The PDK used here is IHP SG13G2 with a modified .lib file: the timing, capacitance and power values were changed, while the .lef, .gds and wire RC files are unchanged. All results below are for the modified .lib, and differ from what the original PDK gives.

--- src/rtl/router_pkg.sv ---
// router_pkg: shared flit type, defaults and read-FSM state encoding for the
// router input buffer.
package router_pkg;

  localparam int unsigned TAM_FLIT_DEFAULT = 16;

  typedef logic [TAM_FLIT_DEFAULT-1:0] flit_t;

  typedef enum logic [2:0] {
    S_IDLE    = 3'd0,
    S_REQ     = 3'd1,
    S_HDR     = 3'd2,
    S_SIZE    = 3'd3,
    S_PAYLOAD = 3'd4,
    S_END     = 3'd5
  } rd_state_e;

  // States in which the head flit may be offered to the crossbar.
  function automatic logic is_xfer_state(input rd_state_e s);
    return (s == S_HDR) || (s == S_SIZE) || (s == S_PAYLOAD);
  endfunction

endpackage

--- src/rtl/router_fifo.sv ---
// router_fifo: circular flit store with head/tail pointers and occupancy count.
// Storage is not reset; only pointers and count are.
module router_fifo #(
  parameter  int unsigned WIDTH = 16,
  parameter  int unsigned DEPTH = 16,
  localparam int unsigned PTR_W = $clog2(DEPTH),
  localparam int unsigned CNT_W = $clog2(DEPTH + 1)
) (
  input  logic             clock,
  input  logic             reset,
  input  logic             wr_en,
  input  logic [WIDTH-1:0] wr_data,
  input  logic             rd_en,
  output logic [WIDTH-1:0] head_c,
  output logic [CNT_W-1:0] count
);

  logic [WIDTH-1:0] mem [DEPTH];
  logic [PTR_W-1:0] head_ptr;
  logic [PTR_W-1:0] tail_ptr;
  logic             wr_ok;
  logic             rd_ok;

  // Writes into a full buffer and reads from an empty one are ignored.
  assign wr_ok  = wr_en && (count != CNT_W'(DEPTH));
  assign rd_ok  = rd_en && (count != '0);
  assign head_c = mem[head_ptr];

  // Flit storage, written at the tail.
  always_ff @(posedge clock) begin
    if (wr_ok) begin
      mem[tail_ptr] <= wr_data;
    end
  end

  // Pointers wrap naturally since DEPTH is a power of two.
  always_ff @(posedge clock or negedge reset) begin
    if (!reset) begin
      head_ptr <= '0;
      tail_ptr <= '0;
      count    <= '0;
    end else begin
      if (wr_ok) begin
        tail_ptr <= tail_ptr + PTR_W'(1);
      end
      if (rd_ok) begin
        head_ptr <= head_ptr + PTR_W'(1);
      end
      case ({wr_ok, rd_ok})
        2'b10:   count <= count + CNT_W'(1);
        2'b01:   count <= count - CNT_W'(1);
        default: count <= count;
      endcase
    end
  end

endmodule

--- src/rtl/router_input_buffer.sv ---
// router_input_buffer: credit-based input buffer of a NoC router port.
// Buffers upstream flits, requests routing for each packet and streams the
// header, size and payload flits to the crossbar.
// Optional feature: define ROUTER_BUF_STATS_EN to add the 32-bit pkt_count
// output counting completed packets.
module router_input_buffer
  import router_pkg::*;
#(
  parameter int unsigned TAM_FLIT     = TAM_FLIT_DEFAULT,
  parameter int unsigned BUFFER_DEPTH = 16
) (
  input  logic                clock,
  input  logic                reset,
  input  logic                rx,
  input  logic [TAM_FLIT-1:0] data_in,
  output logic                credit_o,
  output logic                h,
  input  logic                ack_h,
  output logic                data_av,
  output logic [TAM_FLIT-1:0] data,
  input  logic                data_ack,
  output logic                sender
`ifdef ROUTER_BUF_STATS_EN
  ,
  output logic [31:0]         pkt_count
`endif
);

  localparam int unsigned CNT_W = $clog2(BUFFER_DEPTH + 1);

  rd_state_e           state;
  logic [TAM_FLIT-1:0] head_c;
  logic [TAM_FLIT-1:0] pay_cnt;
  logic [CNT_W-1:0]    count;
  logic                wr_en_c;
  logic                pop_c;
  logic                wr_q;
  logic                head_ready_c;
  logic                end_entry_c;

  router_fifo #(
    .WIDTH (TAM_FLIT),
    .DEPTH (BUFFER_DEPTH)
  ) u_fifo (
    .clock   (clock),
    .reset   (reset),
    .wr_en   (wr_en_c),
    .wr_data (data_in),
    .rd_en   (pop_c),
    .head_c  (head_c),
    .count   (count)
  );

  // Upstream handshake: accept only while a slot is free.
  assign credit_o = (count < CNT_W'(BUFFER_DEPTH));
  assign wr_en_c  = rx && credit_o;

  // A flit written on the last edge is the head only when it is alone in the
  // buffer; hold it back one cycle so it is never offered on the write edge.
  assign head_ready_c = (count > CNT_W'(1)) || ((count == CNT_W'(1)) && !wr_q);

  // Crossbar side: offer head flit in transfer states, zero data otherwise.
  assign data_av = is_xfer_state(state) && head_ready_c;
  assign data    = data_av ? head_c : '0;
  assign pop_c   = data_av && data_ack;

  // Last flit of a packet leaves on this edge.
  assign end_entry_c = pop_c &&
                       (((state == S_SIZE) && (head_c == '0)) ||
                        ((state == S_PAYLOAD) && (pay_cnt <= TAM_FLIT'(1))));

  // Remembers whether the previous edge wrote a flit.
  always_ff @(posedge clock or negedge reset) begin
    if (!reset) begin
      wr_q <= 1'b0;
    end else begin
      wr_q <= wr_en_c;
    end
  end

  // Read FSM: routing request, then header/size/payload transfer, then a
  // one-cycle gap before the next packet. h and sender are registered.
  always_ff @(posedge clock or negedge reset) begin
    if (!reset) begin
      state   <= S_IDLE;
      h       <= 1'b0;
      sender  <= 1'b0;
      pay_cnt <= '0;
    end else begin
      case (state)
        S_IDLE: begin
          if (count != '0) begin
            state <= S_REQ;
            h     <= 1'b1;
          end
        end
        S_REQ: begin
          if (ack_h) begin
            state  <= S_HDR;
            h      <= 1'b0;
            sender <= 1'b1;
          end
        end
        S_HDR: begin
          if (pop_c) begin
            state <= S_SIZE;
          end
        end
        S_SIZE: begin
          if (pop_c) begin
            pay_cnt <= head_c;
            if (end_entry_c) begin
              state  <= S_END;
              sender <= 1'b0;
            end else begin
              state <= S_PAYLOAD;
            end
          end
        end
        S_PAYLOAD: begin
          if (pop_c) begin
            if (pay_cnt != '0) begin
              pay_cnt <= pay_cnt - TAM_FLIT'(1);
            end
            if (end_entry_c) begin
              state  <= S_END;
              sender <= 1'b0;
            end
          end
        end
        S_END: begin
          state <= S_IDLE;
        end
        default: begin
          state  <= S_IDLE;
          h      <= 1'b0;
          sender <= 1'b0;
        end
      endcase
    end
  end

`ifdef ROUTER_BUF_STATS_EN
  // Completed-packet counter, wraps modulo 2^32.
  always_ff @(posedge clock or negedge reset) begin
    if (!reset) begin
      pkt_count <= '0;
    end else if (end_entry_c) begin
      pkt_count <= pkt_count + 32'd1;
    end
  end
`endif

endmodule

--- config.mk ---
export PLATFORM = ihp-sg13g2
export DESIGN_NAME = router_input_buffer
export DESIGN_NICKNAME = d
export VERILOG_FILES = /design/src/rtl/router_pkg.sv /design/src/rtl/router_fifo.sv /design/src/rtl/router_input_buffer.sv
export SDC_FILE = /design/constraint.sdc
export NUM_CORES = 1
export LEC_CHECK = 0
export BUFFER_PORTS_ARGS = -buffer_cell sg13g2_buf_2
export CORE_MARGIN = 25
export CORE_UTILIZATION = 30
export CTS_CLUSTER_DIAMETER = 150
export DETAILED_ROUTE_END_ITERATION = 7
export GPL_TIMING_DRIVEN = 0
export HOLD_SLACK_MARGIN = 0.08
export LIB_FILES = /design/modified/sg13g2_stdcell_typ_1p20V_25C.lib
export PLACE_DENSITY = 0.43
export SKIP_LAST_GASP = 1
export SYNTH_ARGS = -nofsm -noshare
export SYNTH_HDL_FRONTEND = slang
export SYNTH_SLANG_ARGS = --single-unit
--- constraint.sdc ---
create_clock -name clock -period 3.9 [get_ports clock]
set_input_delay 0.195 -clock clock [delete_from_list [all_inputs] [get_ports clock]]
set_output_delay 0.195 -clock clock [all_outputs]
set_load 0.05 [all_outputs]
--- ihp-sg13g2_excerpts/config.mk ---
# Excerpt of ihp-sg13g2/config.mk
# A value set with ?= is a default, which the design's own settings replace.
export DONT_USE_CELLS += \
sg13g2_lgcp_1 \
sg13g2_sighold \
sg13g2_slgcp_1 \
sg13g2_dfrbp_2
export MIN_ROUTING_LAYER    ?= Metal2
export MAX_ROUTING_LAYER    ?= Metal5
--- ihp-sg13g2_excerpts/tech.lef ---
# Excerpt of ihp-sg13g2/lef/sg13g2_tech.lef
LAYER Metal2
  TYPE ROUTING ;
  DIRECTION VERTICAL ;
  PITCH 0.48 ;
  WIDTH 0.20 ;
END Metal2
LAYER Metal3
  TYPE ROUTING ;
  DIRECTION HORIZONTAL ;
  PITCH 0.42 ;
  WIDTH 0.20 ;
END Metal3
LAYER Metal4
  TYPE ROUTING ;
  DIRECTION VERTICAL ;
  PITCH 0.48 ;
  WIDTH 0.20 ;
END Metal4
LAYER Metal5
  TYPE ROUTING ;
  DIRECTION HORIZONTAL ;
  PITCH 0.42 ;
  WIDTH 0.20 ;
END Metal5
# Excerpt of ihp-sg13g2/lef/sg13g2_stdcell.lef
SITE CoreSite
  CLASS CORE ;
  SIZE 0.48 BY 3.78 ;
END CoreSite
--- ihp-sg13g2_excerpts/setRC.tcl ---
# Excerpt of ihp-sg13g2/setRC.tcl
# kohm/um and pF/um, for estimates until the routed wires are extracted.
set_layer_rc -layer Metal2 -resistance 2.53519E-03 -capacitance 1.69121E-04
set_layer_rc -layer Metal3 -resistance 1.54329E-03 -capacitance 1.82832E-04
set_layer_rc -layer Metal4 -resistance 6.31424E-04 -capacitance 1.66454E-04
set_layer_rc -layer Metal5 -resistance 6.84051E-04 -capacitance 8.57431E-05
set_wire_rc -signal -resistance 2.07259E-03 -capacitance 1.73072E-04
set_wire_rc -clock -resistance 2.48603E-03 -capacitance 1.44812E-04
--- ihp-sg13g2_excerpts/modified/cells.lib ---
/* modified .lib (not the original values) */
/* An excerpt, not the whole library; the values are the modified ones that the flow read. Cells:
   for some kinds of gate, the type with the most instances after synthesis of the first run. It
   also covers part of the worst setup path after synthesis of the first run. Delay tables are given
   for some arcs of that path, cut to the rows and columns near its slews and loads. Where several
   tables fit an arc's edges, the slowest sets its delay; tables that set no delay on this path are
   left out. Further tables are examples, with their first few index points only. Everything else is
   left out. */
/* /design/modified/sg13g2_stdcell_typ_1p20V_25C.lib (modified) */
library (sg13g2_stdcell_typ_1p20V_25C) {
  delay_model : table_lookup;
  capacitive_load_unit (1,pf);
  leakage_power_unit : "1pW";
  time_unit : "1ns";
  voltage_unit : "1V";
  input_threshold_pct_fall : 50;
  input_threshold_pct_rise : 50;
  nom_voltage : 1.2;
  output_threshold_pct_fall : 50;
  output_threshold_pct_rise : 50;
  slew_lower_threshold_pct_fall : 20;
  slew_lower_threshold_pct_rise : 20;
  slew_upper_threshold_pct_fall : 80;
  slew_upper_threshold_pct_rise : 80;
  power_lut_template (POWER_7x7ds1) {
    variable_1 : input_transition_time;
    variable_2 : total_output_net_capacitance;
  }
  lu_table_template (TIMING_DELAY_7x7ds1) {
    variable_1 : input_net_transition;
    variable_2 : total_output_net_capacitance;
  }
  power_lut_template (passive_POWER_7x1ds1) {
    variable_1 : input_transition_time;
  }
  cell (sg13g2_a21o_1) {
    area : 12.7008;
    pin (X) {
      direction : "output";
      function : "((A1*A2)+B1)";
      max_capacitance : 0.3;
      timing () {
        related_pin : "B1";
        timing_sense : positive_unate;
        timing_type : combinational;
        when : "(A1 * !A2)";
        cell_rise (TIMING_DELAY_7x7ds1) {
          index_1 ("0.0186, 0.0966, 0.174");
          index_2 ("0.001, 0.0234");
          values ( \
            "0.0417862, 0.0941538", \
            "0.0686894, 0.12229", \
            "0.085478, 0.140922" \
          );
        }
      }
    }
    pin (A1) {
      direction : "input";
      capacitance : 0.00266323;
    }
    pin (A2) {
      direction : "input";
      capacitance : 0.00275119;
    }
    pin (B1) {
      direction : "input";
      capacitance : 0.002579;
    }
  }
  cell (sg13g2_a21oi_1) {
    area : 9.072;
    cell_leakage_power : 208.348;
    pin (Y) {
      direction : "output";
      function : "!((A1*A2)+B1)";
      max_capacitance : 0.3;
    }
    pin (A1) {
      direction : "input";
      capacitance : 0.00295364;
    }
    pin (A2) {
      direction : "input";
      capacitance : 0.0029885;
    }
    pin (B1) {
      direction : "input";
      capacitance : 0.00282072;
    }
  }
  cell (sg13g2_and2_1) {
    area : 9.072;
    cell_leakage_power : 346.777;
    pin (X) {
      direction : "output";
      function : "(A*B)";
      max_capacitance : 0.3;
      timing () {
        related_pin : "A";
        timing_sense : positive_unate;
        timing_type : combinational;
        cell_rise (TIMING_DELAY_7x7ds1) {
          index_1 ("0.0186, 0.0966");
          index_2 ("0.001, 0.0234, 0.039");
          values ( \
            "0.0762421, 0.155344, 0.205603", \
            "0.11326, 0.193482, 0.243653" \
          );
        }
      }
    }
    pin (A) {
      direction : "input";
      capacitance : 0.00226288;
    }
    pin (B) {
      direction : "input";
      capacitance : 0.00225715;
    }
  }
  cell (sg13g2_buf_1) {
    area : 7.2576;
    cell_leakage_power : 225.047;
    pin (X) {
      direction : "output";
      function : "A";
      max_capacitance : 0.3;
      internal_power () {
        related_pin : "A";
        rise_power (POWER_7x7ds1) {
          index_1 ("0.0186, 0.0966, 0.174");
          index_2 ("0.001, 0.0234, 0.039");
          values ( \
            "0.00520012, 0.00557322, 0.00556364", \
            "0.00495318, 0.00525899, 0.00532888", \
            "0.00498775, 0.00521209, 0.00521993" \
          );
        }
      }
    }
    pin (A) {
      direction : "input";
      capacitance : 0.00208232;
    }
  }
  cell (sg13g2_buf_8) {
    area : 23.5872;
    pin (X) {
      direction : "output";
      function : "A";
      max_capacitance : 2.4;
      timing () {
        related_pin : "A";
        timing_sense : positive_unate;
        timing_type : combinational;
        cell_rise (TIMING_DELAY_7x7ds1) {
          index_1 ("0.0186, 0.0966, 0.174");
          index_2 ("0.001, 0.1872");
          values ( \
            "0.0536356, 0.123563", \
            "0.0899314, 0.160987", \
            "0.113545, 0.186486" \
          );
        }
      }
    }
    pin (A) {
      direction : "input";
      capacitance : 0.00788052;
    }
  }
  cell (sg13g2_dfrbpq_1) {
    area : 48.9888;
    cell_leakage_power : 735.143;
    pin (Q) {
      direction : "output";
      function : "IQ";
      max_capacitance : 0.3;
      timing () {
        related_pin : "CLK";
        timing_sense : non_unate;
        timing_type : rising_edge;
        cell_fall (TIMING_DELAY_7x7ds1) {
          index_1 ("0.0186, 0.0966");
          index_2 ("0.001, 0.0234");
          values ( \
            "0.138857, 0.188206", \
            "0.172705, 0.222168" \
          );
        }
      }
    }
    pin (CLK) {
      direction : "input";
      capacitance : 0.00180029;
      internal_power () {
        rise_power (passive_POWER_7x1ds1) {
          index_1 ("0.0186, 0.0966, 0.174");
          values ( \
            "0.00784323, 0.00756895, 0.0075877" \
          );
        }
      }
    }
    pin (D) {
      direction : "input";
      capacitance : 0.000922753;
    }
    pin (RESET_B) {
      direction : "input";
      capacitance : 0.00330633;
    }
    ff (IQ,IQN) {
      clear : "RESET_B'";
      clocked_on : "CLK";
      next_state : "D";
    }
  }
  cell (sg13g2_inv_1) {
    area : 5.4432;
    cell_leakage_power : 128.527;
    pin (Y) {
      direction : "output";
      function : "!(A)";
      max_capacitance : 0.3;
      timing () {
        related_pin : "A";
        timing_sense : negative_unate;
        timing_type : combinational;
        cell_rise (TIMING_DELAY_7x7ds1) {
          index_1 ("0.0186, 0.0966, 0.174");
          index_2 ("0.0234, 0.039, 0.0648");
          values ( \
            "0.0840479, 0.126856, 0.19752", \
            "0.126105, 0.170619, 0.241511", \
            "0.15942, 0.209125, 0.283093" \
          );
        }
      }
    }
    pin (A) {
      direction : "input";
      capacitance : 0.00220794;
    }
  }
  cell (sg13g2_mux2_1) {
    area : 18.144;
    cell_leakage_power : 692.213;
    pin (X) {
      direction : "output";
      function : "(!S*A0)+(S*A1)";
      max_capacitance : 0.3;
      timing () {
        related_pin : "A0";
        timing_sense : positive_unate;
        timing_type : combinational;
        cell_rise (TIMING_DELAY_7x7ds1) {
          index_1 ("0.0186, 0.0966, 0.174");
          index_2 ("0.001, 0.0234");
          values ( \
            "0.055989, 0.106037", \
            "0.081157, 0.13144", \
            "0.0982836, 0.1492" \
          );
        }
      }
      internal_power () {
        related_pin : "S";
        rise_power (POWER_7x7ds1) {
          index_1 ("0.0186, 0.0966, 0.174");
          index_2 ("0.001, 0.0234");
          values ( \
            "0.00517376, 0.0053907", \
            "0.0051217, 0.00532764", \
            "0.00510391, 0.0052695" \
          );
        }
      }
    }
    pin (A0) {
      direction : "input";
      capacitance : 0.00180736;
    }
    pin (A1) {
      direction : "input";
      capacitance : 0.001875;
    }
    pin (S) {
      direction : "input";
      capacitance : 0.0032827;
    }
  }
  cell (sg13g2_nand2_1) {
    area : 7.2576;
    cell_leakage_power : 219.363;
    pin (Y) {
      direction : "output";
      function : "!(A*B)";
      max_capacitance : 0.3;
    }
    pin (A) {
      direction : "input";
      capacitance : 0.00193357;
    }
    pin (B) {
      direction : "input";
      capacitance : 0.00199534;
    }
  }
  cell (sg13g2_nand3_1) {
    area : 9.072;
    pin (Y) {
      direction : "output";
      function : "!(A*B*C)";
      max_capacitance : 0.3;
      timing () {
        related_pin : "C";
        timing_sense : negative_unate;
        timing_type : combinational;
        cell_fall (TIMING_DELAY_7x7ds1) {
          index_1 ("0.0186, 0.0966, 0.174");
          index_2 ("0.001, 0.0234, 0.039");
          values ( \
            "0.0577226, 0.194438, 0.288297", \
            "0.0837218, 0.226001, 0.320363", \
            "0.100888, 0.252685, 0.34829" \
          );
        }
      }
    }
    pin (A) {
      direction : "input";
      capacitance : 0.00192945;
    }
    pin (B) {
      direction : "input";
      capacitance : 0.00201636;
    }
    pin (C) {
      direction : "input";
      capacitance : 0.00199604;
    }
  }
  cell (sg13g2_nor2_1) {
    area : 7.2576;
    cell_leakage_power : 125.214;
    pin (Y) {
      direction : "output";
      function : "!(A+B)";
      max_capacitance : 0.3;
      timing () {
        related_pin : "A";
        timing_sense : negative_unate;
        timing_type : combinational;
        cell_rise (TIMING_DELAY_7x7ds1) {
          index_1 ("0.0186, 0.0966, 0.174");
          index_2 ("0.001, 0.0234");
          values ( \
            "0.0322999, 0.133146", \
            "0.0505202, 0.157111", \
            "0.0604204, 0.178021" \
          );
        }
      }
    }
    pin (A) {
      direction : "input";
      capacitance : 0.0022197;
    }
    pin (B) {
      direction : "input";
      capacitance : 0.00213091;
    }
  }
  cell (sg13g2_o21ai_1) {
    area : 9.072;
    cell_leakage_power : 250.747;
    pin (Y) {
      direction : "output";
      function : "!((A1+A2)*B1)";
      max_capacitance : 0.3;
      timing () {
        related_pin : "B1";
        timing_sense : negative_unate;
        timing_type : combinational;
        when : "(!A1 * A2)";
        cell_rise (TIMING_DELAY_7x7ds1) {
          index_1 ("0.0186, 0.0966");
          index_2 ("0.001, 0.0234");
          values ( \
            "0.025425, 0.100747", \
            "0.0484922, 0.142838" \
          );
        }
      }
    }
    pin (A1) {
      direction : "input";
      capacitance : 0.00296696;
    }
    pin (A2) {
      direction : "input";
      capacitance : 0.00293973;
    }
    pin (B1) {
      direction : "input";
      capacitance : 0.00282447;
    }
  }
  cell (sg13g2_or2_1) {
    area : 9.072;
    cell_leakage_power : 187.279;
    pin (X) {
      direction : "output";
      function : "(A+B)";
      max_capacitance : 0.3;
      timing () {
        related_pin : "A";
        timing_sense : positive_unate;
        timing_type : combinational;
        cell_rise (TIMING_DELAY_7x7ds1) {
          index_1 ("0.0186, 0.0966, 0.174");
          index_2 ("0.001, 0.0234, 0.039");
          values ( \
            "0.060876, 0.132128, 0.179036", \
            "0.101013, 0.17283, 0.219795", \
            "0.126897, 0.199653, 0.246574" \
          );
        }
      }
    }
    pin (A) {
      direction : "input";
      capacitance : 0.00170344;
    }
    pin (B) {
      direction : "input";
      capacitance : 0.00158501;
    }
  }
  cell (sg13g2_tiehi) {
    area : 7.2576;
    cell_leakage_power : 107.422;
    pin (L_HI) {
      direction : "output";
      function : "1";
    }
  }
  cell (sg13g2_xnor2_1) {
    area : 14.5152;
    cell_leakage_power : 520.028;
    pin (Y) {
      direction : "output";
      function : "!(A^B)";
      max_capacitance : 0.3;
    }
    pin (A) {
      direction : "input";
      capacitance : 0.00410391;
    }
    pin (B) {
      direction : "input";
      capacitance : 0.00371447;
    }
  }
  cell (sg13g2_xor2_1) {
    area : 14.5152;
    pin (X) {
      direction : "output";
      function : "(A^B)";
      max_capacitance : 0.3;
      timing () {
        related_pin : "B";
        timing_sense : positive_unate;
        timing_type : combinational;
        when : "!A";
        cell_rise (TIMING_DELAY_7x7ds1) {
          index_1 ("0.0186, 0.0966, 0.174");
          index_2 ("0.001, 0.0234, 0.039");
          values ( \
            "0.0868362, 0.235883, 0.338972", \
            "0.123164, 0.27473, 0.378692", \
            "0.147863, 0.299517, 0.403467" \
          );
        }
      }
    }
    pin (A) {
      direction : "input";
      capacitance : 0.00419405;
    }
    pin (B) {
      direction : "input";
      capacitance : 0.003749;
    }
  }
}
Results with the modified .lib:
## Cells and area after synthesis of the first run, for the excerpt's cell types

Instances and area:

| cell type | count | total area (µm²) |
|---|---|---|
| dfrbpq_1 | 291 | 14255.7 |
| mux2_1 | 282 | 5116.6 |
| buf_1 | 74 | 537.1 |
| nor2_1 | 70 | 508.0 |
| o21ai_1 | 54 | 489.9 |
| nand2_1 | 29 | 210.5 |
| a21oi_1 | 21 | 190.5 |
| and2_1 | 19 | 172.4 |
| nand3_1 | 19 | 172.4 |
| inv_1 | 15 | 81.6 |
| buf_8 | 11 | 259.5 |
| xnor2_1 | 9 | 130.6 |
| or2_1 | 7 | 63.5 |
| a21o_1 | 4 | 50.8 |
| xor2_1 | 3 | 43.5 |
| tiehi | 1 | 7.3 |
| types not in the excerpt (22) | 178 | 3279.8 |
| total | 1087 | 25569.7 |

## Cell delays on the worst setup path before layout of the first run

OpenSTA, ideal clock, no wires.

| launch | value |
|---|---|
| path kind | register -> register |
| clock arrival at the launching flip-flop | 0.0000 ns |

Arcs:

| cell type | arc | transitions | input transition (ns) | fanout | load (pF) | arc delay (ns) |
|---|---|---|---|---|---|---|
| dfrbpq_1 | CLK -> Q | rise -> fall | 0.0000 | 2 | 0.0042 | 0.1379 |
| inv_1 | A -> Y | fall -> rise | 0.0214 | 3 | 0.0553 | 0.1730 |
| and2_2 | A -> X | rise -> rise | 0.2267 | 3 | 0.0072 | 0.1936 |
| and2_1 | A -> X | rise -> rise | 0.0482 | 1 | 0.0026 | 0.0961 |
| a21o_1 | B1 -> X | rise -> rise | 0.0300 | 1 | 0.0080 | 0.0622 |
| buf_8 | A -> X | rise -> rise | 0.0377 | 5 | 0.0263 | 0.0720 |
| inv_8 | A -> Y | rise -> fall | 0.0263 | 6 | 0.0627 | 0.0367 |
| nand2_2 | B -> Y | fall -> rise | 0.0307 | 1 | 0.0080 | 0.0393 |
| buf_8 | A -> X | rise -> rise | 0.0321 | 7 | 0.0162 | 0.0656 |
| and3_2 | C -> X | rise -> rise | 0.0214 | 3 | 0.0070 | 0.1585 |
| nand3_1 | C -> Y | rise -> fall | 0.0480 | 1 | 0.0028 | 0.0784 |
| o21ai_1 | B1 -> Y | fall -> rise | 0.0564 | 1 | 0.0038 | 0.0472 |
| xor2_1 | B -> X | rise -> rise | 0.0786 | 1 | 0.0009 | 0.1142 |

| end of the path | value |
|---|---|
| data arrival time | 1.2748 ns |
| required time | 3.7888 ns |
| slack | 2.5140 ns |

Results with the modified .lib:
==> results of run 1 <==
==> synth_stat cells <==
library cell and n:
nor4_2 2, o21ai_1 54, nor3_2 2, and2_1 19, a21o_1 4, buf_4 7, a21oi_1 21, a221oi_1 6
inv_2 1, and2_2 2, mux4_1 50, and3_2 1, nor2b_2 2, buf_2 22, nor4_1 6, inv_8 1
or3_1 2, nor2_2 1, nand3b_1 3, or2_1 7, xor2_1 3, nand4_1 4, nor3_1 18, buf_1 74
or4_1 2, tiehi 1, nor2_1 70, dfrbpq_1 291, nor2b_1 8, inv_1 15, mux2_1 282, nand3_1 19
nand2b_1 20, a22oi_1 17, nand2_2 1, nand2_1 29, xnor2_1 9, buf_8 11
==> metrics by stage <==
| stage | setup slack, ns | util, % | std cells | total power [W] |
|---|---|---|---|---|
| 6_report | 1.25 | 36.3 | 1487 | 0.00980 |
| 5_1_grt | 1.09 | 36.3 | 1487 | 0.0104 |
| 4_1_cts | 1.23 | 36.3 | 1487 | 0.00990 |
| 3_5_place_dp | 1.34 | 33.6 | 1436 | 0.00739 |
| 3_3_place_gp | 1.88 | 33.0 | 1366 | 0.00728 |
| 2_1_floorplan | 2.51 | - | 1342 | 0.00607 |
==> power groups by stage <==
| stage | Sequential (W) | Clock, W | Combinational (W) |
|---|---|---|---|
| after global placement | 0.00432 | 0 | 0.00295 |
| after floorplan | 0.00419 | 0 | 0.00188 |
| after detailed placement | 0.00433 | 0 | 0.00305 |
| after global routing | 0.00440 | 0.00263 | 0.00332 |
| final | 0.00431 | 0.00249 | 0.00301 |
| after CTS | 0.00431 | 0.00251 | 0.00308 |
==> metal layers <==
metal | track usage (%) | up-vias
Metal5 | 0.0584 | -
Metal2 | 15.1 | 4241
Metal1 | - | 4705
Metal4 | 0.311 | 2
Metal3 | 12.1 | 92
==> state kept, by name, summed over array words and instances, names as in the netlist <==
register         cells
u_fifo.mem         256
pay_cnt             16
u_fifo.count         5
u_fifo.head_ptr      4
u_fifo.tail_ptr      4
state                3
h                    1
sender               1
wr_q                 1
==> kinds of logic after synthesis <==
logic type / after synthesis / share of synthesized area (%)
AOI/OAI and AO/OA: 102 / 3.92
xor gates and xnor gates: 12 / 0.681
buffers and inverters: 131 / 4.71
DFF: 291 / 55.8
muxes: 332 / 27.5
other: 1 / 0.0284
and+or+nand+nor: 218 / 7.44
==> area by class of cell <==
cell class / count / area [µm²]
buffer: 114 / 1100
clock buffer: 49 / 2220
clock inverter: 1 / 10.9
fill: 5161 / 53300
inverter: 17 / 107
multi-input combinational: 664 / 10100
sequential: 291 / 14300
tie: 256 / 1860
timing repair buffer: 95 / 742
==> final timing paths <==
kind,end,cells past startpoint,startpoint,slack [ns]
max,data[10],9,u_fifo.head_ptr[0],1.25
min,u_fifo.mem[3][4],2,data_in[4],0.16
max reg2reg,state[0],10,u_fifo.head_ptr[0],1.30
min reg2reg,u_fifo.mem[1][10],1,u_fifo.mem[1][10],0.25
max in group asynchronous,state[2],4,reset,3.28
min in group asynchronous,u_fifo.count[2],3,reset,0.37
==> worst register-to-register path: stages, from the launching register on <==
cell,delay (ns)
dfrbpq_1,0.16
buf_8,0.08
buf_4,0.12
buf_1,0.30
buf_2,0.21
buf_1,0.37
mux4_1,0.27
a221oi_1,0.44
nand4_1,0.23
nor4_2,0.19
a21o_1,0.11
==> repair_timing <==
item	CTS	global route
resized for setup	0	0
hold buffers	1	0
endpoints found under the hold margin	1	0
setup endpoints to repair	0	0
==> summary.md, run 1 <==
| Metric | Value |
|---|---|
| Clk sinks | slightly below 300 |
| Hold_ws | roughly 0.16 ns |
| Per-cell routed wire length | about 40 µm |
| YS warnings | 1 |
| Internal Power | a little under 0.007 W |
| Top layer in use | Metal5 |
| DRC viols | 0 |
| Commonest non-fill, non-tap cell in the layout | dfrbpq_1 |
| Setup TNS | 0 ns |
| First-pass GRT wire length | about 86000 µm |
| Syn_area_per_cell | around 24 µm² |
| Detailed Routing Iterations Pass 1 | 4 |
| Synth area leader | dfrbpq_1 |
| Metal4 wire length | roughly 1900 µm |
| Post-route ant nets | 0 |
| CP max stage cell | a221oi_1 |
| Worst Tran Pin Value | roughly 0.52 ns |
| Clock period minus worst slack | around 2.6 ns |
| Initial antenna violation count | 0 |
| Grt total ovfl | 0 |
| Static Leak | around 6600 nW |
| Synthesized area | between 0.02 and 0.03 mm² |
| Die area | roughly 0.12 mm² |
| Post-route cell area | 0.0304 mm² |
| Top Ports | 41 |
| Gate power share | between 30 and 40% |
| Crit-path cells | buf_8 > buf_4 > buf_1 > buf_2 > buf_1 > mux4_1 > a221oi_1 > nor2_1 > buf_2 |
| Layout Nets | around 1500 |
| Clk slew on worst S/H paths | approximately 0.020 ns |
| # rows | 76 |
| Crit path max fanout | 8 |
| Die height | around 340 µm |
| Net switching power figure | a little under 0.003 W |
| H-Tree Level Count | 3 |
| Worst-Skew Late Latency | roughly 0.25 ns |
| Max-slew headroom | just under 80% |
| Max_cap viols | 0 |
| Status | complete, no violations |
| Synth top area cells | dfrbpq_1, mux2_1, mux4_1 |
| Antenna cells | 0 |
| Synth cell types | 38 |
| Req. time, crit path | roughly 3.7 ns |
| Layout area overhead | 18.9% |
| Metal3 routed WL | between 20000 and 30000 µm |
| Vias per inst | ~6.1 |
| CTS max path bufs | 3 |
| CP max stage delay | roughly 0.44 ns |
| Vias in the first global route | around 10000 |
| Max Freq | roughly 380 MHz |
| Sequential share of power | between 40% and 50% |
| Die Wd | approximately 340 µm |
| CP Buf/Inv Count | 6 |
| Post-synthesis register bit count | 291 |
| Clk root buf | buf_16 |
| Clk_skew | ~0.008 ns |
| DP Area | 0.0281 mm² |
| CP arrival | 2.45 ns |
| Post-synth top area share | approximately 56% |
| Mapped Cells | roughly 1100 |
| HPWL after detailed placement | 45600 µm |
| Initial core utilization | between 30 and 40% |
| Largest delay share family, worst path | buffers and inverters |
| Peak VDD IR | 3600 µV |
| Sw Share | 30.2% |
| Startpoint types | flip-flop |
| CTS tree | built |
| Max-fanout violation count | 0 |
| Crit share post-route | between 60% and 70% |
| GRT Total Usage | under 10% |
| CTS buffer count | 46 |
| Seq/Total Area, Yosys | between 50% and 60% |
| Routability congestion estimate | around 0.45 |
| # port buffers | 24 |
| Crit path kind | flip-flop to primary output |
| Via count | approximately 9000 |
| Clock power share | between 20% and 30% |
| Core area | about 0.084 mm² |
| Metal2 WL | roughly 29000 µm |
| Share of layout cells above drive strength 1 | around 8.5% |
| Final hold violation count | 0 |
| Hold WC Path Type | input pin to flip-flop |
| Largest net degree at the start of global routing | 9 |
| Iteration-0 DRC count of the detailed router | 350 |
| Pwr/cell area | ~320 mW/mm² |
| Crit end category | primary output |
| Unrepaired setup endpoints after global routing | no |
| # setup viols final | 0 |
| Routed WL | slightly above 60000 µm |
| Slew Viols, Final | 0 |
| Highest-count cells in the layout ignoring fill and taps | dfrbpq_1, mux2_1, tiehi |
| Post-CTS Setup Bufs | 0 |
| Tap cell count | 0 |
Power figures use the tool's default switching activity.
==> inputs of run 2 (changes only) <==
==> constraint.sdc (replaced) <==
create_clock -name clock -period 2.71 [get_ports clock]
set_input_delay 0.1355 -clock clock [delete_from_list [all_inputs] [get_ports clock]]
set_output_delay 0.1355 -clock clock [all_outputs]
set_load 0.05 [all_outputs]
Results with the modified .lib:
==> run 2 against run 1 <==
Net effect: routed wire length barely moved; largest cell class unchanged; sequential power rose by 44%; clock skew barely moved; sequential share of layout area fell by 0.46 points; power rose by 45%; register-to-register slack got worse by 0.92 ns; hold slack got worse by 0.045 ns; non-clock buffer count rose by 18; global-route usage barely moved; count of clock-buffer cells in the layout did not move.
==> summary.md, run 2 (synthesis gave the netlist of run 1 again) <==
| Metric | Value |
|---|---|
| Post-route ant nets | 0 (unchanged) |
| Worst Tran Pin Value | 0.445 ns (was 0.520 ns) |
| Grt total ovfl | 0 (unchanged) |
| Commonest non-fill, non-tap cell in the layout | dfrbpq_1 (unchanged) |
| Share of layout cells above drive strength 1 | 8.57% (was 8.54%) |
| Via count | 9142 (was 9040) |
| CTS buffer count | 46 (unchanged) |
| Largest regs | u_fifo.mem (256), pay_cnt (16), u_fifo.count (5) (unchanged) |
| GR peak layer | Metal2 (unchanged) |
| Clk_skew | 0.00785 ns (was 0.00797 ns) |
| R2r startpoint | u_fifo.head_ptr[0] (unchanged) |
| Initial core utilization | 30.5% (unchanged) |
| R2R cell count | 11 (was 10) |
| Tap cell count | 0 (unchanged) |
| Iteration-0 DRC count of the detailed router | 360 (was 350) |
| CTS max path bufs | 3 (unchanged) |
| Layout Nets | 1524 (was 1506) |
| Crit path max fanout | 8 (unchanged) |
| Initial antenna violation count | 0 (unchanged) |
| DRC viols | 0 (unchanged) |
| Top Ports | 41 (unchanged) |
| Crit share post-route | 88.4% |
| Sw Share | 30.2% (about the same) |
| Max-slew headroom | 82.3% (was 79.3%) |
| Req. time, crit path | 2.57 ns (was 3.70 ns) |
| # setup viols final | 0 (unchanged) |
| Core area | 0.0837 mm² (unchanged) |
| Max-fanout violation count | 0 (unchanged) |
| Net switching power figure | 0.00429 W (was 0.00296 W) |
| HPWL after detailed placement | 45600 µm (unchanged) |
| Die Wd | 342 µm (unchanged) |
| GRT Total Usage | 6.84% (was 6.83%) |
| Die height | 342 µm (unchanged) |
| Max Freq | between 400 and 500 MHz |
| Layout area overhead | 20.0% (was 18.9%) |
| Clock power share | 25.1% (was 25.4%) |
| Max reg flops | 256 (unchanged) |
| Crit end category | primary output (unchanged) |
| R2R setup slack | 0.38 ns (was 1.30 ns) |
| Final hold violation count | 0 (unchanged) |
| GRT Metal3 Usage | 12.1% (about the same) |
| DP Area | 0.0281 mm² (unchanged) |
| Gate power share | 31.3% (was 30.7%) |
| Pwr/cell area | 463 mW/mm² (was 323 mW/mm²) |
| Antenna cells | 0 (unchanged) |
| Routed WL | 61100 µm (about the same) |
| Most flops, register | u_fifo.mem (unchanged) |
| Vias in the first global route | 9986 (was 9930) |
| Post-CTS sizing | 0 (unchanged) |
| Clk slew on worst S/H paths | 0.02 ns (about the same) |
| Clk sinks | 291 (unchanged) |
| Per-cell routed wire length | 40.6 µm (was 41.1 µm) |
| CTS tree | built (unchanged) |
| RR Endpoint | state[0] (unchanged) |
| Crit path kind | flip-flop to primary output (unchanged) |
| Setup TNS | 0 ns (unchanged) |
| Post-route cell area | 0.0307 mm² (was 0.0304 mm²) |
| H-Tree Level Count | 3 (unchanged) |
| Status | complete, no violations (unchanged) |
| Vias per inst | 6.07 (was 6.08) |
| Max_cap viols | 0 (unchanged) |
| First-pass GRT wire length | 85800 µm (was 85600 µm) |
| Sequential share of power | 43.6% (was 43.9%) |
| Hold WC Path Type | input pin to flip-flop (unchanged) |
| # rows | 76 (unchanged) |
| Worst Setup SP | u_fifo.head_ptr[0] (unchanged) |
| Slew Viols, Final | 0 (unchanged) |
| CP arrival | 2.26 ns (was 2.45 ns) |
| Peak VDD IR | 5170 µV (was 3600 µV) |
| Internal Power | 0.00992 W (was 0.00684 W) |
| # fillers | 5151 (was 5161) |
| Clk root buf | buf_16 (unchanged) |
| Highest-count cells in the layout ignoring fill and taps | dfrbpq_1, mux2_1, tiehi (unchanged) |
| Die area | 0.117 mm² (unchanged) |
| # port buffers | 24 (unchanged) |
| Detailed Routing Iterations Pass 1 | 4 (unchanged) |
| Worst-Skew Late Latency | 0.25 ns (about the same) |
| Largest net degree at the start of global routing | 9 (unchanged) |
| Metal2 Usage GRT | 15.1% (about the same) |
| Startpoint types | flip-flop (unchanged) |
| Unrepaired setup endpoints after global routing | no (unchanged) |
| Static Leak | 6540 nW (was 6560 nW) |
| Metal4 usage | 0.311% (unchanged) |
| Routability congestion estimate | 0.453 (unchanged) |
| Worst setup endpoint | data[4] (was data[10]) |
| Clock period minus worst slack | approximately 2.4 ns |
==> run 2: cell count changes in the layout (fill, tap and decap cells not counted) <==
cell	previous run	this run
buf_8	11	13
dlygate4sd3_1	1	16
buf_1	144	145
==> run 2: worst min path at each step <==
stage                            start                 end  slack, ns  depth (start not counted)
floorplan                        reset                   h       0.22                          0
global placement    u_fifo.mem[12][15]  u_fifo.mem[12][15]       0.25                          1
detailed placement   u_fifo.mem[3][10]   u_fifo.mem[3][10]       0.25                          1
CTS                        data_in[15]   u_fifo.mem[4][15]       0.08                          2
global route               data_in[15]   u_fifo.mem[2][15]       0.08                          2
finish                     data_in[15]   u_fifo.mem[4][15]       0.11                          2
==> run 2: worst max-delay path, stage by stage, from the launching register on <==
cell and delay (ns):
dfrbpq_1 0.16, buf_8 0.09, buf_4 0.11, buf_1 0.27, buf_2 0.19, buf_1 0.37, nand2_1 0.11, nand3_1 0.06
nand3_1 0.09, a21oi_1 0.25, and2_1 0.17, buf_2 0.14
==> run 2: metrics by stage <==
| stage | utilization (%) | hold slack [ns] | std cells | setup slack, ns | total power [W] |
|---|---|---|---|---|---|
| 3_3_place_gp | 33.0 | 0.248 | 1366 | 0.687 | 0.0105 |
| 4_1_cts | 36.6 | 0.0830 | 1502 | 0.0969 | 0.0143 |
| 2_1_floorplan | - | 0.223 | 1342 | 1.32 | 0.00873 |
| 6_report | 36.7 | 0.114 | 1505 | 0.316 | 0.0142 |
| 3_5_place_dp | 33.6 | 0.249 | 1436 | 0.153 | 0.0106 |
| 5_1_grt | 36.7 | 0.0839 | 1505 | 0.0868 | 0.0150 |
==> run 2: area by class of cell <==
| cell class | count | area (µm²) | share of cell area (%) |
|---|---|---|---|
| sequential | 291 | 14300 | 46.4 |
| multi-input combinational | 664 | 10100 | 32.9 |
| clock buffer | 49 | 2220 | 7.24 |
| tie | 256 | 1860 | 6.05 |
| buffer | 114 | 1100 | 3.58 |
| timing repair buffer | 113 | 1040 | 3.39 |
| inverter | 17 | 107 | 0.349 |
| clock inverter | 1 | 10.9 | 0.0355 |
==> run 2: power by group through the flow <==
stage                     clock network (W)  logic, W  registers [W]
final                               0.00358   0.00445        0.00620
after global routing                0.00379   0.00488        0.00633
after CTS                           0.00362   0.00444        0.00621
after detailed placement                  0   0.00439        0.00624
after global placement                    0   0.00425        0.00622
after floorplan                           0   0.00270        0.00603
==> run 2: repair_timing <==
item / in CTS / in global routing
hold endpoints to repair: 77 / 0
setup buffers: 0 / 3
endpoints found under the setup margin: 0 / 3
hold buffers: 16 / 0
==> run 2: per-layer routing <==
layer / wire length (µm) / vias to the layer above
Metal1: - / 4741
Metal2: 30300 / 4271
Metal3: 29600 / 122
Metal4: 1100 / 8
Metal5: 165 / -
==> inputs of run 3 (changes only) <==
--- a/config.mk
+++ b/config.mk
@@ -6,9 +6,10 @@
 export NUM_CORES = 1
 export LEC_CHECK = 0
 export BUFFER_PORTS_ARGS = -buffer_cell sg13g2_buf_2
+export CORE_ASPECT_RATIO = 0.7
 export CORE_MARGIN = 25
 export CORE_UTILIZATION = 30
-export CTS_CLUSTER_DIAMETER = 150
+export CTS_CLUSTER_DIAMETER = 120
 export DETAILED_ROUTE_END_ITERATION = 7
 export GPL_TIMING_DRIVEN = 0
 export HOLD_SLACK_MARGIN = 0.08
Results with the modified .lib:
==> run 3 against run 2 <==
Net effect: non-clock buffer count decreased by 5; design area decreased by 0.25%; sequential power about the same; clock skew decreased by 0.00081 ns; sequential share of layout area increased by 0.12 points; die area increased by 0.40%; global-route usage increased by 0.091 points; first-iteration DRC count increased by 18%; worst setup slack got worse by 0.088 ns; critical path type unchanged.
==> summary.md, run 3 (synthesis gave the netlist of run 1 again) <==
| Metric | Value |
|---|---|
| Per-cell routed wire length | 41.4 µm (was 40.6 µm) |
| Routability congestion estimate | 0.456 (was 0.453) |
| Crit-path cells | buf_8 > buf_4 > buf_1 > buf_2 > buf_1 > mux4_1 > a22oi_1 > and2_1 > nor2_1 > buf_2 (was buf_8 > buf_4 > buf_1 > buf_2 > buf_1 > nand2_1 > nand3_1 > nand3_1 > a21oi_1 > and2_1 > buf_2) |
| Gate power share | 30.8% (was 31.3%) |
| CP max stage delay | 0.43 ns (was 0.37 ns) |
| Antenna cells | 0 (unchanged) |
| CP arrival | 2.35 ns (was 2.26 ns) |
| Die area | 0.117 mm² (about the same) |
| Metal2 WL | 25700 µm (was 30300 µm) |
| Commonest non-fill, non-tap cell in the layout | dfrbpq_1 (unchanged) |
| Register area | 0.0143 mm² (unchanged) |
| Clk root buf | buf_16 (unchanged) |
| Req. time, crit path | 2.57 ns (about the same) |
| H-Tree Level Count | 3 (unchanged) |
| Hold WC Path Type | input pin to flip-flop (unchanged) |
| CTS buffer count | 46 (unchanged) |
| CP Buf/Inv Count | 6 (unchanged) |
| Max-fanout violation count | 0 (unchanged) |
| Top Ports | 41 (unchanged) |
| Largest delay share family, worst path | buffers and inverters (unchanged) |
| Vias per inst | 5.95 (was 6.07) |
| DP Area | 0.0281 mm² (about the same) |
| Clock power share | 25.3% (was 25.1%) |
| Setup TNS | 0 ns (unchanged) |
| CP max stage cell | buf_1 (unchanged) |
| Unrepaired setup endpoints after global routing | no (unchanged) |
| Grt total ovfl | 0 (unchanged) |
| Clock period minus worst slack | 2.48 ns (was 2.39 ns) |
| Initial antenna violation count | 0 (unchanged) |
| CTS max path bufs | 3 (unchanged) |
| Die Wd | 399 µm (was 342 µm) |
| Largest net degree at the start of global routing | 11 (was 9) |
| Metal3 routed WL | 35000 µm (was 29600 µm) |
| Metal4 wire length | 1420 µm (was 1100 µm) |
| Clk sinks | 291 (unchanged) |
| Most flops, register | u_fifo.mem (unchanged) |
| GRT Total Usage | 6.93% (was 6.84%) |
| First-pass GRT wire length | 86700 µm (was 85800 µm) |
| Vias in the first global route | 9850 (was 9986) |
| Tap cell count | 0 (unchanged) |
| Crit end category | primary output (unchanged) |
| Net switching power figure | 0.00429 W (about the same) |
| Worst-Skew Late Latency | 0.25 ns (about the same) |
| Die height | 294 µm (was 342 µm) |
| Share of layout cells above drive strength 1 | 8.47% (was 8.57%) |
| Clk slew on worst S/H paths | 0.02 ns (about the same) |
| Pwr/cell area | 462 mW/mm² (was 463 mW/mm²) |
| Setup WS pre-CTS | 0.234 ns (was 0.153 ns) |
| Max-slew headroom | 80.1% (was 82.3%) |
| Max_cap viols | 0 (unchanged) |
| Worst Tran Pin Value | 0.498 ns (was 0.445 ns) |
| R2R cell count | 10 (was 11) |
| Layout Nets | 1519 (was 1524) |
| # fillers | 5182 (was 5151) |
| Iteration-0 DRC count of the detailed router | 425 (was 360) |
| Highest-count cells in the layout ignoring fill and taps | dfrbpq_1, mux2_1, tiehi (unchanged) |
| Sequential share of power | 43.9% (was 43.6%) |
| Internal Power | 0.00986 W (was 0.00992 W) |
| Crit path max fanout | 8 (unchanged) |
| Sw Share | 30.3% (was 30.2%) |
| # setup viols final | 0 (unchanged) |
| Slew Viols, Final | 0 (unchanged) |
| Core area | 0.0843 mm² (was 0.0837 mm²) |
| Critical path depth in cells | 10 (was 11) |
| Via count | 8927 (was 9142) |
| Max reg flops | 256 (unchanged) |
| Initial core utilization | 30.3% (was 30.5%) |
| Layout area overhead | 19.7% (was 20.0%) |
| # rows | 64 (was 76) |
| Multi-input logic area | 0.0101 mm² (unchanged) |
| PnR worst setup slack | 0.227 ns (was 0.316 ns) |
| Clk_skew | 0.00704 ns (was 0.00785 ns) |
| Post-route cell area | 0.0306 mm² (was 0.0307 mm²) |
| Max Freq | 403 MHz (was 418 MHz) |
| Largest regs | u_fifo.mem (256), pay_cnt (16), u_fifo.count (5) (unchanged) |
| Status | complete, no violations (unchanged) |
| Final hold violation count | 0 (unchanged) |
| # port buffers | 24 (unchanged) |
| DRC viols | 0 (unchanged) |
| Crit path kind | flip-flop to primary output (unchanged) |
| Startpoint types | flip-flop (unchanged) |
| Crit share post-route | 91.6% (was 88.4%) |
| HPWL after detailed placement | 47200 µm (was 45600 µm) |
| Peak VDD IR | 13600 µV (was 5170 µV) |
| Detailed Routing Iterations Pass 1 | 4 (unchanged) |
| Hold depth | 2 (unchanged) |
| Routed WL | 62100 µm (was 61100 µm) |
| CTS tree | built (unchanged) |
| Post-route ant nets | 0 (unchanged) |
| Static Leak | 6620 nW (was 6540 nW) |
==> run 3: cell count changes in the layout (fill, tap and decap cells not counted), sizes merged <==
cell / change
buf: -4
dlygate4sd3: -1
==> run 3: per-layer routing <==
metal | track usage, % | part of all wire (%)
Metal5 | 0 | 0
Metal4 | 0.199 | 2.3
Metal3 | 14.3 | 56
Metal2 | 13.0 | 41
==> run 3: stage by stage <==
step	utilization, %	instances	total power, W	hold WS [ns]
finish	36.3	1500	0.0142	0.124
global route	36.3	1500	0.0149	0.0826
CTS	36.3	1499	0.0143	0.0805
detailed placement	33.4	1434	0.0106	0.249
global placement	32.8	1366	0.0105	0.248
floorplan	-	1342	0.00873	0.223
==> run 3: power by group through the flow <==
stage	Sequential (W)	Combinational, W	Clock (W)
after global routing	0.00635	0.00481	0.00378
after detailed placement	0.00625	0.00439	0
after CTS	0.00622	0.00444	0.00361
after floorplan	0.00603	0.00270	0
after global placement	0.00624	0.00425	0
final	0.00622	0.00435	0.00358
==> run 3: final cells by class <==
class                   instances  area share [%]
tie cells                     256            6.07
flip-flops and latches        291            46.6
plain buffers                 114            3.59
inverters                      17           0.350
repair buffers                108            3.15
multi-input cells             664            33.0
clock buffers                  49            7.26
clock inverters                 1          0.0356
==> run 3: repair_timing <==
| action | CTS | global route |
|---|---|---|
| resized for setup | 0 | 0 |
| hold buffers | 15 | 0 |
| hold endpoints to repair | 65 | 0 |
| setup buffers | 0 | 0 |
==> run 3: worst paths after layout <==
kind,from,to,slack [ns]
min in group asynchronous,reset,u_fifo.count[2],0.27
max in group asynchronous,reset,pay_cnt[1],1.94
worst max-delay path,u_fifo.head_ptr[0],data[11],0.23
worst max register to register,u_fifo.head_ptr[0],state[0],0.26
worst min-delay path,data_in[14],u_fifo.mem[1][14],0.12
worst min register to register,u_fifo.mem[5][14],u_fifo.mem[5][14],0.25
